<file path="config.mk">
export PLATFORM = ihp-sg13g2
export DESIGN_NAME = core_fetch_unit
export DESIGN_NICKNAME = d
export VERILOG_FILES = /design/src/rtl/core_fetch_unit.sv
export SDC_FILE = /design/constraint.sdc
export NUM_CORES = 1
export LEC_CHECK = 0
export BUFFER_PORTS_ARGS = -buffer_cell sg13g2_buf_2
export CORE_UTILIZATION = 40
export CTS_CLUSTER_DIAMETER = 30
export DETAILED_ROUTE_END_ITERATION = 8
export GPL_TIMING_DRIVEN = 0
export PLACE_DENSITY_LB_ADDON = 0.08
export SYNTH_ARGS = -nofsm -noshare
export SYNTH_HDL_FRONTEND = slang
export SYNTH_SLANG_ARGS = --single-unit
</file>
<file path="constraint.sdc">
create_clock -name clk -period 3.4 [get_ports clk]
set_input_delay 0.17 -clock clk [delete_from_list [all_inputs] [get_ports clk]]
set_output_delay 0.17 -clock clk [all_outputs]
set_load 0.05 [all_outputs]
</file>
<file path="src/rtl/core_fetch_unit.sv">
// In-order instruction fetch: PC, request credit, in-flight PC queue, response FIFO, redirect flush.
// state | meaning: S_IDLE one cycle after reset | S_RUN normal fetch | S_DRAIN discarding stale responses
module core_fetch_unit #(
  parameter logic [63:0] RESET_PC = 64'h0,
  parameter int unsigned DEPTH    = 2
) (
  input  logic        clk,
  input  logic        rst,
  input  logic        fetch_en,
  input  logic        redirect_valid,
  input  logic [63:0] redirect_pc,
  output logic        imem_req_valid,
  input  logic        imem_req_ready,
  output logic [63:0] imem_req_addr,
  input  logic        imem_resp_valid,
  input  logic [31:0] imem_resp_data,
  output logic        instr_valid,
  input  logic        instr_ready,
  output logic [31:0] instr,
  output logic [63:0] instr_pc
);
  localparam int unsigned AW = $clog2(DEPTH);
  localparam int unsigned CW = AW + 1;
  localparam int unsigned DW = CW + 4;
  localparam logic [CW:0] DEPTH_L = DEPTH[CW:0];

  typedef enum logic [1:0] {
    S_IDLE  = 2'd0,
    S_RUN   = 2'd1,
    S_DRAIN = 2'd2
  } state_t;

  state_t         state_q, state_d;
  logic [63:0]    pc_q, pc_d;
  logic [CW-1:0]  out_q, out_d;
  logic [DW-1:0]  drop_q, drop_d;
  logic [CW-1:0]  fifo_cnt_q, fifo_cnt_d;
  logic [AW-1:0]  fifo_rd_q, fifo_rd_d;
  logic [AW-1:0]  fifo_wr_q, fifo_wr_d;
  logic [AW-1:0]  pcq_rd_q, pcq_rd_d;
  logic [AW-1:0]  pcq_wr_q, pcq_wr_d;

  logic [31:0]    fifo_data_q [DEPTH];
  logic [63:0]    fifo_pc_q   [DEPTH];
  logic [63:0]    pcq_q       [DEPTH];

  logic           credit_ok;
  logic           req_fire;
  logic           resp_drop;
  logic           push;
  logic           pop;
  logic [DW-1:0]  stale_cnt;
  logic           unused_redirect_lsb;

  assign unused_redirect_lsb = ^redirect_pc[1:0];

  assign credit_ok      = ({1'b0, out_q} + {1'b0, fifo_cnt_q}) < DEPTH_L;
  assign imem_req_valid = (state_q != S_IDLE) && fetch_en && !redirect_valid && credit_ok;
  assign imem_req_addr  = pc_q;
  assign req_fire       = imem_req_valid && imem_req_ready;

  // Responses with nothing outstanding and nothing to drop are ignored.
  assign resp_drop = !redirect_valid && imem_resp_valid && (drop_q != '0);
  assign push      = !redirect_valid && imem_resp_valid && (drop_q == '0) && (out_q != '0);
  assign pop       = !redirect_valid && instr_valid && instr_ready;

  assign instr_valid = (fifo_cnt_q != '0);
  assign instr       = instr_valid ? fifo_data_q[fifo_rd_q] : 32'h0;
  assign instr_pc    = instr_valid ? fifo_pc_q[fifo_rd_q]   : 64'h0;

  always_comb begin
    state_d    = state_q;
    pc_d       = pc_q;
    out_d      = out_q;
    drop_d     = drop_q;
    fifo_cnt_d = fifo_cnt_q;
    fifo_rd_d  = fifo_rd_q;
    fifo_wr_d  = fifo_wr_q;
    pcq_rd_d   = pcq_rd_q;
    pcq_wr_d   = pcq_wr_q;
    stale_cnt  = '0;

    if (redirect_valid) begin
      // Everything in flight becomes stale; the response arriving this cycle is one of them.
      stale_cnt = {{(DW-CW){1'b0}}, out_q} + drop_q;
      if (imem_resp_valid && (stale_cnt != '0)) begin
        stale_cnt = stale_cnt - DW'(1);
      end
      drop_d     = stale_cnt;
      out_d      = '0;
      pc_d       = {redirect_pc[63:2], 2'b00};
      fifo_cnt_d = '0;
      fifo_rd_d  = '0;
      fifo_wr_d  = '0;
      pcq_rd_d   = '0;
      pcq_wr_d   = '0;
      state_d    = (stale_cnt != '0) ? S_DRAIN : S_RUN;
    end else begin
      if (req_fire) begin
        pc_d     = pc_q + 64'd4;
        pcq_wr_d = pcq_wr_q + AW'(1);
      end
      if (resp_drop) begin
        drop_d = drop_q - DW'(1);
      end
      if (push) begin
        pcq_rd_d  = pcq_rd_q + AW'(1);
        fifo_wr_d = fifo_wr_q + AW'(1);
      end
      if (pop) begin
        fifo_rd_d = fifo_rd_q + AW'(1);
      end

      case ({req_fire, push})
        2'b10:   out_d = out_q + CW'(1);
        2'b01:   out_d = out_q - CW'(1);
        default: out_d = out_q;
      endcase

      case ({push, pop})
        2'b10:   fifo_cnt_d = fifo_cnt_q + CW'(1);
        2'b01:   fifo_cnt_d = fifo_cnt_q - CW'(1);
        default: fifo_cnt_d = fifo_cnt_q;
      endcase

      case (state_q)
        S_IDLE:  state_d = S_RUN;
        S_DRAIN: state_d = (drop_d == '0) ? S_RUN : S_DRAIN;
        default: state_d = S_RUN;
      endcase
    end
  end

  always_ff @(posedge clk or posedge rst) begin
    if (rst) begin
      state_q    <= S_IDLE;
      pc_q       <= RESET_PC;
      out_q      <= '0;
      drop_q     <= '0;
      fifo_cnt_q <= '0;
      fifo_rd_q  <= '0;
      fifo_wr_q  <= '0;
      pcq_rd_q   <= '0;
      pcq_wr_q   <= '0;
    end else begin
      state_q    <= state_d;
      pc_q       <= pc_d;
      out_q      <= out_d;
      drop_q     <= drop_d;
      fifo_cnt_q <= fifo_cnt_d;
      fifo_rd_q  <= fifo_rd_d;
      fifo_wr_q  <= fifo_wr_d;
      pcq_rd_q   <= pcq_rd_d;
      pcq_wr_q   <= pcq_wr_d;
    end
  end

  // Storage needs no reset: entries are only read once the matching count says they are valid.
  always_ff @(posedge clk) begin
    if (req_fire) begin
      pcq_q[pcq_wr_q] <= pc_q;
    end
    if (push) begin
      fifo_data_q[fifo_wr_q] <= imem_resp_data;
      fifo_pc_q[fifo_wr_q]   <= pcq_q[pcq_rd_q];
    end
  end

endmodule
</file>
==> flow_summary_export.csv, run 1 <==
group,metric,value,unit
die,die_w,333.9,um
die,die-area,0.1115,sq mm
setup_path,critPathBufInv,7,
drt,vias,17290,
synthesis,yosysTopAreaCell,"dfrbpq_1",
synthesis,synth_cell_type_count,36,
grt,grt_pass1_vias,17940,
power,power_density,384.8,mW/mm^2
timing,finalSetupTns,0,ns
synthesis,yosysWarnings,1,
synthesis,postSynth.topFlopCell,"dfrbpq_1",
drt,vias_per_cell,5.629,
setup_path,worstSetupStartpointType,"flip-flop",
synthesis,syn-cell-area,0.03574,sq mm
timing,grt_setup_unrepaired,"false",
timing,fanout_violations,1,
setup_path,crit_chain,"buf_1 -> buf_1 -> buf_1 -> buf_1 -> buf_1 -> buf_1 -> nand2_1 -> a21oi_1 -> buf_2",
hold_path,holdCritPathClass,"in -> reg",
clock_tree,ctsResizeCount,0,
clock_tree,cts_sinks,390,
synthesis,netlist_instances,2001,
setup_path,critical-path-top-delay-family,"buffers and inverters",
power,seqPwrFrac,0.373,
timing,skew,0.03020,ns
drt,wl_per_cell,32.54,um
synthesis,netlist.area_leader.share,0.5345,
hold_path,min_path_cells,3,
hold_path,min_from,"redirect_pc[49]",
placed_design,dp_hpwl,76.65,mm
setup_path,ff2ff_path_depth,13,
hold_path,whs_endpoint,"imem_req_addr[49]",
power,ir_drop,11.73,mV
setup_path,crit_type,"reg -> out",
timing,fmax,364.9,MHz
grt,grt_antenna_before_repair,1,
synthesis,yosysSeqAreaShare,0.5345,
die,die_h,333.9,um
timing,period_minus_slack,2.741,ns
clock_tree,clk_path_buf_depth,4,
power,p_int,16.17,mW
power,clockPowerShare,0.541,
layout,num-fill-cells,4530,
timing,tightestPinTransition,0.5302,ns
setup_path,cp-end-kind,"output port",
timing,hold_slack,0.02471,ns
grt,grt_usage,0.1161,
timing,final-max-slew-violation-count,0,
drt,dr.pass1.iters,5,
grt,grt_pass1_wl,143.8,mm
timing,post-route-period-util,0.8061,
drt,route.detailed.drc,0,
grt,grt_overflow,0,
drt,ant_nets,0,
outcome,violations,"fanout limit",
clock_tree,h-tree-depth,5,
layout,final_cells,3072,
synthesis,syn_area_per_cell,17.86,sq um
clock_tree,path_clk_slew,0.02,ns
setup_path,crit_slowest_cell,"buf_1",
die,coreArea,0.08803,sq mm
synthesis,synth.area.top_cells,"dfrbpq_1, mux2_1, nand2_1, o21ai_1, a21oi_1",
clock_tree,postCtsSetupRepairBufs,0,
timing,setup_viol,0,
drt,drt_iter0_drc,949,
die,start_util,0.4061,
layout,area.growth.synth_to_final,45.23,%
setup_path,crit_top_cell,"buf_1",
placed_design,placedCellCount,2707,
grt,grt_max_degree,17,
power,sw_frac_of_total,0.1905,
clock_tree,cts_tree,"done",
job,max_cap_violations,0,
power,switchingPower,3.805,mW
setup_path,critPathMaxStageDelay,0.39,ns
die,tapCellCount,0,
layout,nets,3082,
layout,antenna_cells,0,
placed_design,place_congestion,0.5206,
clock_tree,cts-buffers-inserted,181,
synthesis,synth-seq-cells,390,
power,leakage,2721,nW
setup_path,cp.arrival,2.57,ns
drt,routed_wl,99.97,mm
clock_tree,clock-root-buffer,"buf_16",
setup_path,required,3.23,ns
clock_tree,insertion_delay,0.41,ns
die,rows,78,
layout,layout_commonest_cell,"dfrbpq_1",
power,combPwrFrac,0.086,
placed_design,portBuffers,255,
die,boundaryPins,265,
layout,final_cell_mix,"dfrbpq_1, nand2_1, tiehi",
setup_path,r2r_end,"imem_req_addr[49]",
outcome,status,"complete, but fails checks",
setup_path,reg2reg_slack,1.12,ns
timing,hold_viol,0,
timing,relSlewSlack,0.7885,
setup_path,r2r-start,"imem_req_addr[23]",
layout,drive_gt1_frac,0.2044,
setup_path,path_max_fanout,8,
through the flow:
stage | instance area (sq um) | worst slack [ns] | total power [mW] | util
after floorplan | 38020 | 1.667 | 8.601 | -
after global placement | 40340 | 0.7550 | 9.046 | 0.4582
after detailed placement | 41330 | 0.8900 | 9.115 | 0.4695
after CTS | 51860 | 0.4377 | 19.99 | 0.5891
after global routing | 51910 | 0.2729 | 20.50 | 0.5897
final | 51910 | 0.6592 | 19.98 | 0.5897
flip-flops by register name, summed over array words and instances, names as in the netlist:
signal,flops
fifo_pc_q,124
imem_req_addr,62
pcq_wr_q,1
pcq_q,124
drop_q,6
fifo_cnt_q,2
pcq_rd_q,1
fifo_data_q,64
fifo_rd_q,1
fifo_wr_q,1
out_q,2
state_q,2
synthesized netlist by cell type, types with 3 or more instances:
cell type,n
nand2_1,313
nand4_1,28
a21oi_1,192
and4_1,8
buf_8,33
a21o_1,14
buf_1,99
xnor2_1,10
xor2_1,13
nor3_1,9
buf_4,46
dfrbpq_1,390
nor4_1,7
a22oi_1,29
mux2_1,172
nor4_2,6
nor2b_1,73
o21ai_1,199
or4_1,3
inv_1,36
nor2_1,42
buf_2,44
or2_1,10
nand3b_1,13
and4_2,3
a221oi_1,5
nand3_1,37
and2_1,25
and3_1,18
nand2b_1,116
metal layers:
metal | track usage | routed length (um) | vias to the layer above
Metal5 | 0 | 43 | -
Metal4 | 0.003263 | 3001 | 6
Metal3 | 0.1861 | 44650 | 362
Metal2 | 0.2842 | 52270 | 8106
Metal1 | - | - | 8818
power by group through the flow:
stage,combinational (mW),clock (mW),sequential [mW]
final,1.72,10.8,7.45
after global routing,1.87,11.1,7.50
after CTS,1.70,10.8,7.45
after detailed placement,1.63,0,7.49
after global placement,1.58,0,7.47
after floorplan,1.08,0,7.52
cell type report:
| class | count | area [sq um] | share of cell area |
|---|---|---|---|
| buffer | 224 | 2654 | 0.05114 |
| clock buffer | 194 | 8604 | 0.1657 |
| clock inverter | 82 | 522.5 | 0.01007 |
| inverter | 36 | 196.0 | 0.003775 |
| multi-input combinational | 1349 | 13770 | 0.2653 |
| sequential | 390 | 19110 | 0.3681 |
| tie | 316 | 2293 | 0.04418 |
| timing repair buffer | 481 | 4761 | 0.09172 |
kinds of logic (layout without fill, tap and decap cells):
group	Yosys count	count (layout)	share of synthesized area
AO/OA/AOI/OAI	439	439	0.1150
XOR/XNOR	23	23	0.009340
buffers and inverters	260	1017	0.07975
flip-flops	390	390	0.5345
multiplexers	173	173	0.08787
other	2	316	0.0004061
AND/OR/NAND/NOR	714	714	0.1731
tightest hold or removal path, cell delays in order:
cell and delay, ns:
buf_2 0.06, nand2_1 0.07, nand3_1 0.07
worst max path at each step:
| stage | startpoint | endpoint | slack, ns | cells after the start |
|---|---|---|---|---|
| global placement | rst | imem_req_addr[8] | 0.75 | 2 |
| finish | fifo_rd_q | instr_pc[30] | 0.66 | 9 |
| CTS | fifo_rd_q | instr_pc[30] | 0.44 | 9 |
| detailed placement | fifo_rd_q | instr_pc[30] | 0.89 | 9 |
| global route | fifo_rd_q | instr_pc[30] | 0.27 | 9 |
| floorplan | rst | drop_q[0] | 1.67 | 1 |
what timing repair did:
action / in CTS / in global routing
hold buffers: 86 / 3
endpoints found under the setup margin: 0 / 0
endpoints found under the hold margin: 118 / 3
(Power assumes the default switching activity.)
==> inputs of run 2 (changes only) <==
==> constraint.sdc (replaced) <==
create_clock -name clk -period 2.4 [get_ports clk]
set_input_delay 0.12 -clock clk [delete_from_list [all_inputs] [get_ports clk]]
set_output_delay 0.12 -clock clk [all_outputs]
set_load 0.05 [all_outputs]
==> flow_summary_export.csv, run 2 (synthesized netlist as in run 1, its figures left out) <==
group,metric,value,unit
grt,grt_max_degree,17,
timing,setup_ws,0.1569,ns
drt,dr.pass1.iters,5,
layout,layout_commonest_cell,"dfrbpq_1",
job,max_cap_violations,0,
layout,num-fill-cells,4521,
grt,grt_pass1_wl,143.8,mm
clock_tree,clock-root-buffer,"buf_16",
placed_design,place_congestion,0.5206,
placed_design,portBuffers,255,
timing,grt_setup_unrepaired,"false",
die,die_w,333.9,um
layout,drive_gt1_frac,0.2066,
placed_design,place_area,0.04133,sq mm
grt,grt_usage,0.1161,
die,rows,78,
layout,final_cell_mix,"dfrbpq_1, nand2_1, tiehi",
outcome,violations,"fanout limit",
layout,area.growth.synth_to_final,45.63,%
setup_path,path_max_fanout,8,
setup_path,critPathBufInv,6,
layout,antenna_cells,0,
drt,wl_metal3,44.78,mm
timing,tightestPinTransition,0.4080,ns
grt,grt_antenna_before_repair,1,
layout,final_cells,3079,
clock_tree,cts_tree,"done",
layout,seq_area,0.01911,sq mm
clock_tree,cts_sinks,390,
die,start_util,0.4061,
drt,top_layer,"Metal5",
power,power_density,543.7,mW/mm^2
power,ir_drop,16.52,mV
hold_path,holdCritPathClass,"in -> reg",
hold_path,min_path_cells,4,
setup_path,ff2ff_path_depth,11,
timing,post-route-period-util,0.9346,
setup_path,worstSetupStartpointType,"flip-flop",
clock_tree,cts-buffers-inserted,181,
grt,grt_overflow,0,
drt,drt-metal2-wl,52.11,mm
setup_path,crit_chain,"buf_2 -> and2_1 -> nor4_2 -> and2_1 -> buf_8 -> buf_4 -> buf_1 -> buf_2 -> buf_1 -> nand4_1 -> nand3_1",
outcome,status,"complete, but fails checks",
power,leakage,2715,nW
clock_tree,insertion_delay,0.41,ns
drt,wl_per_cell,32.49,um
drt,routed_wl,100.0,mm
layout,nets,3089,
timing,final-max-slew-violation-count,0,
die,coreArea,0.08803,sq mm
placed_design,pre_cts_ws,-0.05996,ns
placed_design,dp_hpwl,76.65,mm
timing,skew,0.03250,ns
layout,finalCoreUtilization,0.5914,
clock_tree,h-tree-depth,5,
setup_path,cp-end-kind,"flip-flop",
timing,fanout_violations,1,
layout,stdcell_area,0.05206,sq mm
hold_path,min_from,"redirect_pc[63]",
setup_path,cp.arrival,2.51,ns
drt,dr_wl_metal4,3.121,mm
drt,route.detailed.drc,0,
clock_tree,clk_path_buf_depth,4,
setup_path,r2r-start,"out_q[0]",
timing,setup_viol,0,
timing,hold_viol,0,
timing,relSlewSlack,0.8373,
die,die_h,333.9,um
drt,ant_nets,0,
timing,fmax,445.8,MHz
timing,period_minus_slack,2.243,ns
setup_path,reg2reg_slack,0.16,ns
setup_path,critical-path-top-delay-family,"buffers and inverters",
clock_tree,path_clk_slew,0.02,ns
grt,grt_pass1_vias,17960,
die,boundaryPins,265,
drt,vias,17320,
setup_path,crit_type,"reg -> reg",
die,die-area,0.1115,sq mm
placed_design,placedCellCount,2707,
layout,multi_input_area,0.01377,sq mm
power,p_total,28.30,mW
setup_path,r2r_end,"imem_req_addr[34]",
hold_path,whs_endpoint,"imem_req_addr[63]",
setup_path,crit_slowest_cell,"nor4_2",
die,tapCellCount,0,
setup_path,required,2.67,ns
drt,vias_per_cell,5.626,
drt,drt_iter0_drc,972,
setup_path,critPathMaxStageDelay,0.32,ns
layout,top_regs,"fifo_pc_q (124), pcq_q (124), fifo_data_q (64)",
==> run 2: changes by cell type in the layout (fill, tap and decap cells not counted), sizes merged <==
cell / delta
dlygate4sd3: +7
==> run 2: layout make-up <==
class | instances | area share
Clock inverter | 82 | 0.01004
Inverter | 36 | 0.003764
Buffer | 224 | 0.05103
Multi-Input combinational cell | 1349 | 0.2646
Tie cell | 316 | 0.04406
Sequential cell | 390 | 0.3670
Clock buffer | 194 | 0.1653
Timing Repair Buffer | 488 | 0.09421
==> run 2: worst max path at each step <==
stage | to | depth (start not counted) | start
floorplan | imem_req_addr[63] | 10 | imem_req_addr[23]
global placement | imem_req_addr[8] | 2 | rst
detailed placement | instr_pc[30] | 9 | fifo_rd_q
CTS | instr_pc[30] | 9 | fifo_rd_q
global route | imem_req_addr[30] | 11 | out_q[0]
finish | imem_req_addr[34] | 11 | out_q[0]
==> run 2: repair_timing <==
item	4_1_cts	5_1_grt
setup buffers	0	0
hold buffers	95	1
gates resized for setup	5	6
endpoints found under the hold margin	128	2
cloned	0	0
setup endpoints to repair	66	60
==> run 2: where the power goes <==
part	internal (mW)	total (mW)	switching, mW
Sequential	10.2	10.5	0.359
Combinational	1.15	2.44	1.29
Clock	11.6	15.3	3.74
==> run 2: layer usage <==
metal   up-vias  GRT usage
Metal5        -          0
Metal4        2   0.003263
Metal3      348     0.1861
Metal2     8139     0.2844
Metal1     8834          -
==> run 2: tightest hold or removal path, cell delays in order <==
cell	delay (ns)
buf_2	0.07
nand2_1	0.05
o21ai_1	0.05
mux2_1	0.11
==> run 2: per-stage QoR <==
| step | hold slack, ns | TNS [ns] |
|---|---|---|
| after CTS | 0.01743 | 0 |
| after global routing | 0.04087 | 0 |
| after global placement | 0.2723 | -11.03 |
| final | 0.05758 | 0 |
| after detailed placement | 0.2755 | -0.1255 |
| after floorplan | 0.2174 | 0 |
==> inputs of run 3 (changes only) <==
--- a/config.mk
+++ b/config.mk
@@ -5,12 +5,15 @@
 export SDC_FILE = /design/constraint.sdc
 export NUM_CORES = 1
 export LEC_CHECK = 0
+export ABC_CLOCK_PERIOD_IN_PS = 2400
 export BUFFER_PORTS_ARGS = -buffer_cell sg13g2_buf_2
 export CORE_UTILIZATION = 40
+export CTS_BUF_LIST = sg13g2_buf_4 sg13g2_buf_8 sg13g2_buf_16
 export CTS_CLUSTER_DIAMETER = 30
 export DETAILED_ROUTE_END_ITERATION = 8
 export GPL_TIMING_DRIVEN = 0
 export PLACE_DENSITY_LB_ADDON = 0.08
+export RECOVER_POWER = 50
 export SYNTH_ARGS = -nofsm -noshare
 export SYNTH_HDL_FRONTEND = slang
 export SYNTH_SLANG_ARGS = --single-unit
==> flow_summary_export.csv, run 3 (synthesized netlist as in run 1, its figures left out) <==
group,metric,value,unit
outcome,status,"complete, but fails checks",
outcome,violations,"fanout limit",
placed_design,pre_cts_ws,-0.05996,ns
drt,drt-metal2-wl,52.21,mm
timing,finalSetupTns,0,ns
drt,wl_per_cell,32.43,um
drt,wl_metal3,44.65,mm
power,p_total,28.27,mW
setup_path,critPathMaxStageDelay,0.32,ns
layout,layout_commonest_cell,"dfrbpq_1",
timing,hold_viol,0,
timing,tightestPinTransition,0.4810,ns
timing,relSlewSlack,0.8082,
setup_path,required,2.68,ns
drt,routed_wl,99.90,mm
setup_path,cp-end-kind,"flip-flop",
timing,period_minus_slack,2.264,ns
drt,vias_per_cell,5.642,
layout,finalCoreUtilization,0.5874,
setup_path,crit_type,"reg -> reg",
grt,grt_pass1_vias,17960,
layout,stdcell_area,0.05171,sq mm
setup_path,reg2reg_slack,0.14,ns
layout,drive_gt1_frac,0.1679,
grt,grt_antenna_before_repair,1,
grt,grt_pass1_wl,143.8,mm
drt,vias,17380,
setup_path,r2r-start,"out_q[0]",
setup_path,cp.arrival,2.54,ns
clock_tree,cts-buffers-inserted,181,
clock_tree,cts_sinks,390,
layout,final_cells,3080,
clock_tree,postCtsSetupRepairBufs,0,
placed_design,dp_hpwl,76.65,mm
job,max_cap_violations,0,
die,tapCellCount,0,
timing,grt_setup_unrepaired,"false",
timing,fmax,441.6,MHz
setup_path,critPathBufInv,6,
timing,final-max-slew-violation-count,0,
timing,setup_viol,0,
drt,route.detailed.drc,0,
setup_path,critical-path-top-delay-family,"buffers and inverters",
setup_path,path_max_fanout,8,
power,ir_drop,16.70,mV
setup_path,crit_chain,"buf_2 -> and2_1 -> nor4_2 -> and2_1 -> buf_8 -> buf_4 -> buf_1 -> buf_2 -> buf_1 -> nand4_1 -> nand3_1",
timing,post-route-period-util,0.9435,
die,boundaryPins,265,
power,leakage,2720,nW
power,power_density,546.7,mW/mm^2
layout,final_cell_mix,"dfrbpq_1, buf_1, nand2_1",
drt,dr_wl_metal4,2.971,mm
setup_path,worstSetupStartpointType,"flip-flop",
grt,grt_usage,0.1161,
hold_path,holdCritPathClass,"in -> reg",
die,die_w,333.9,um
clock_tree,insertion_delay,0.41,ns
timing,fanout_violations,1,
clock_tree,clock-root-buffer,"buf_16",
clock_tree,h-tree-depth,5,
placed_design,placedCellCount,2707,
timing,skew,0.02966,ns
placed_design,place_area,0.04133,sq mm
die,die-area,0.1115,sq mm
timing,hold_slack,0.06061,ns
grt,grt_overflow,0,
die,rows,78,
setup_path,crit_path_start,"out_q[0]",
placed_design,portBuffers,255,
die,die_h,333.9,um
drt,drt_iter0_drc,929,
timing,setup_ws,0.1357,ns
drt,dr.pass1.iters,4,
clock_tree,path_clk_slew,0.02,ns
die,start_util,0.4061,
die,coreArea,0.08803,sq mm
clock_tree,cts_tree,"done",
placed_design,place_congestion,0.5206,
drt,ant_nets,0,
setup_path,crit_slowest_cell,"nor4_2",
layout,area.growth.synth_to_final,44.66,%
layout,top_regs,"fifo_pc_q (124), pcq_q (124), fifo_data_q (64)",
hold_path,min_from,"redirect_pc[63]",
layout,nets,3089,
grt,grt_max_degree,17,
clock_tree,clk_path_buf_depth,4,
==> run 3: cell types whose count changed in the layout (fill, tap and decap cells not counted), sizes merged <==
cell       previous run  this run
antennanp             0         1
==> run 3: where the power goes <==
group / switching [mW] / internal (mW) / total (mW)
clock: 3.74 / 11.6 / 15.3
combinational: 1.29 / 1.11 / 2.40
sequential: 0.360 / 10.2 / 10.6
total: 5.39 / 22.9 / 28.3
==> run 3: layer usage <==
layer,GRT usage,vias up,share of wire
Metal1,-,8836,-
Metal4,0.003263,12,0.030
Metal5,0,-,0.00062
Metal3,0.1861,396,0.45
Metal2,0.2844,8133,0.52
==> run 3: worst register-to-register path, stage delays in order, from the launching register on <==
cell and delay [ns]:
dfrbpq_1 0.16, buf_2 0.12, and2_1 0.11, nor4_2 0.32
and2_1 0.18, buf_8 0.09, buf_4 0.10, buf_1 0.27
buf_2 0.19, buf_1 0.32, nand4_1 0.19, nand3_1 0.08
==> run 3: final timing paths <==
path / endpoint / depth (start not counted)
max reg2reg: imem_req_addr[34] / 11
min reg2reg: fifo_pc_q[1][8] / 2
max in group asynchronous: imem_req_addr[25] / 5
min: imem_req_addr[63] / 4
min in group asynchronous: imem_req_addr[50] / 4
max: imem_req_addr[34] / 11
==> run 3: cell type report <==
class                      count  area [sq um]
clock buffer                 194          8604
fill                        4571         36320
antenna                        1         5.443
clock inverter                82         522.5
tie                          316          2293
inverter                      36         196.0
sequential                   390         19110
timing repair buffer         488          4750
buffer                       224          2488
multi-input combinational   1349         13740
==> run 3: what timing repair did <==
item / in CTS / in global routing
setup endpoints to repair: 66 / 60
endpoints found under the hold margin: 128 / 2
hold buffers: 95 / 1
gates resized for setup: 5 / 6
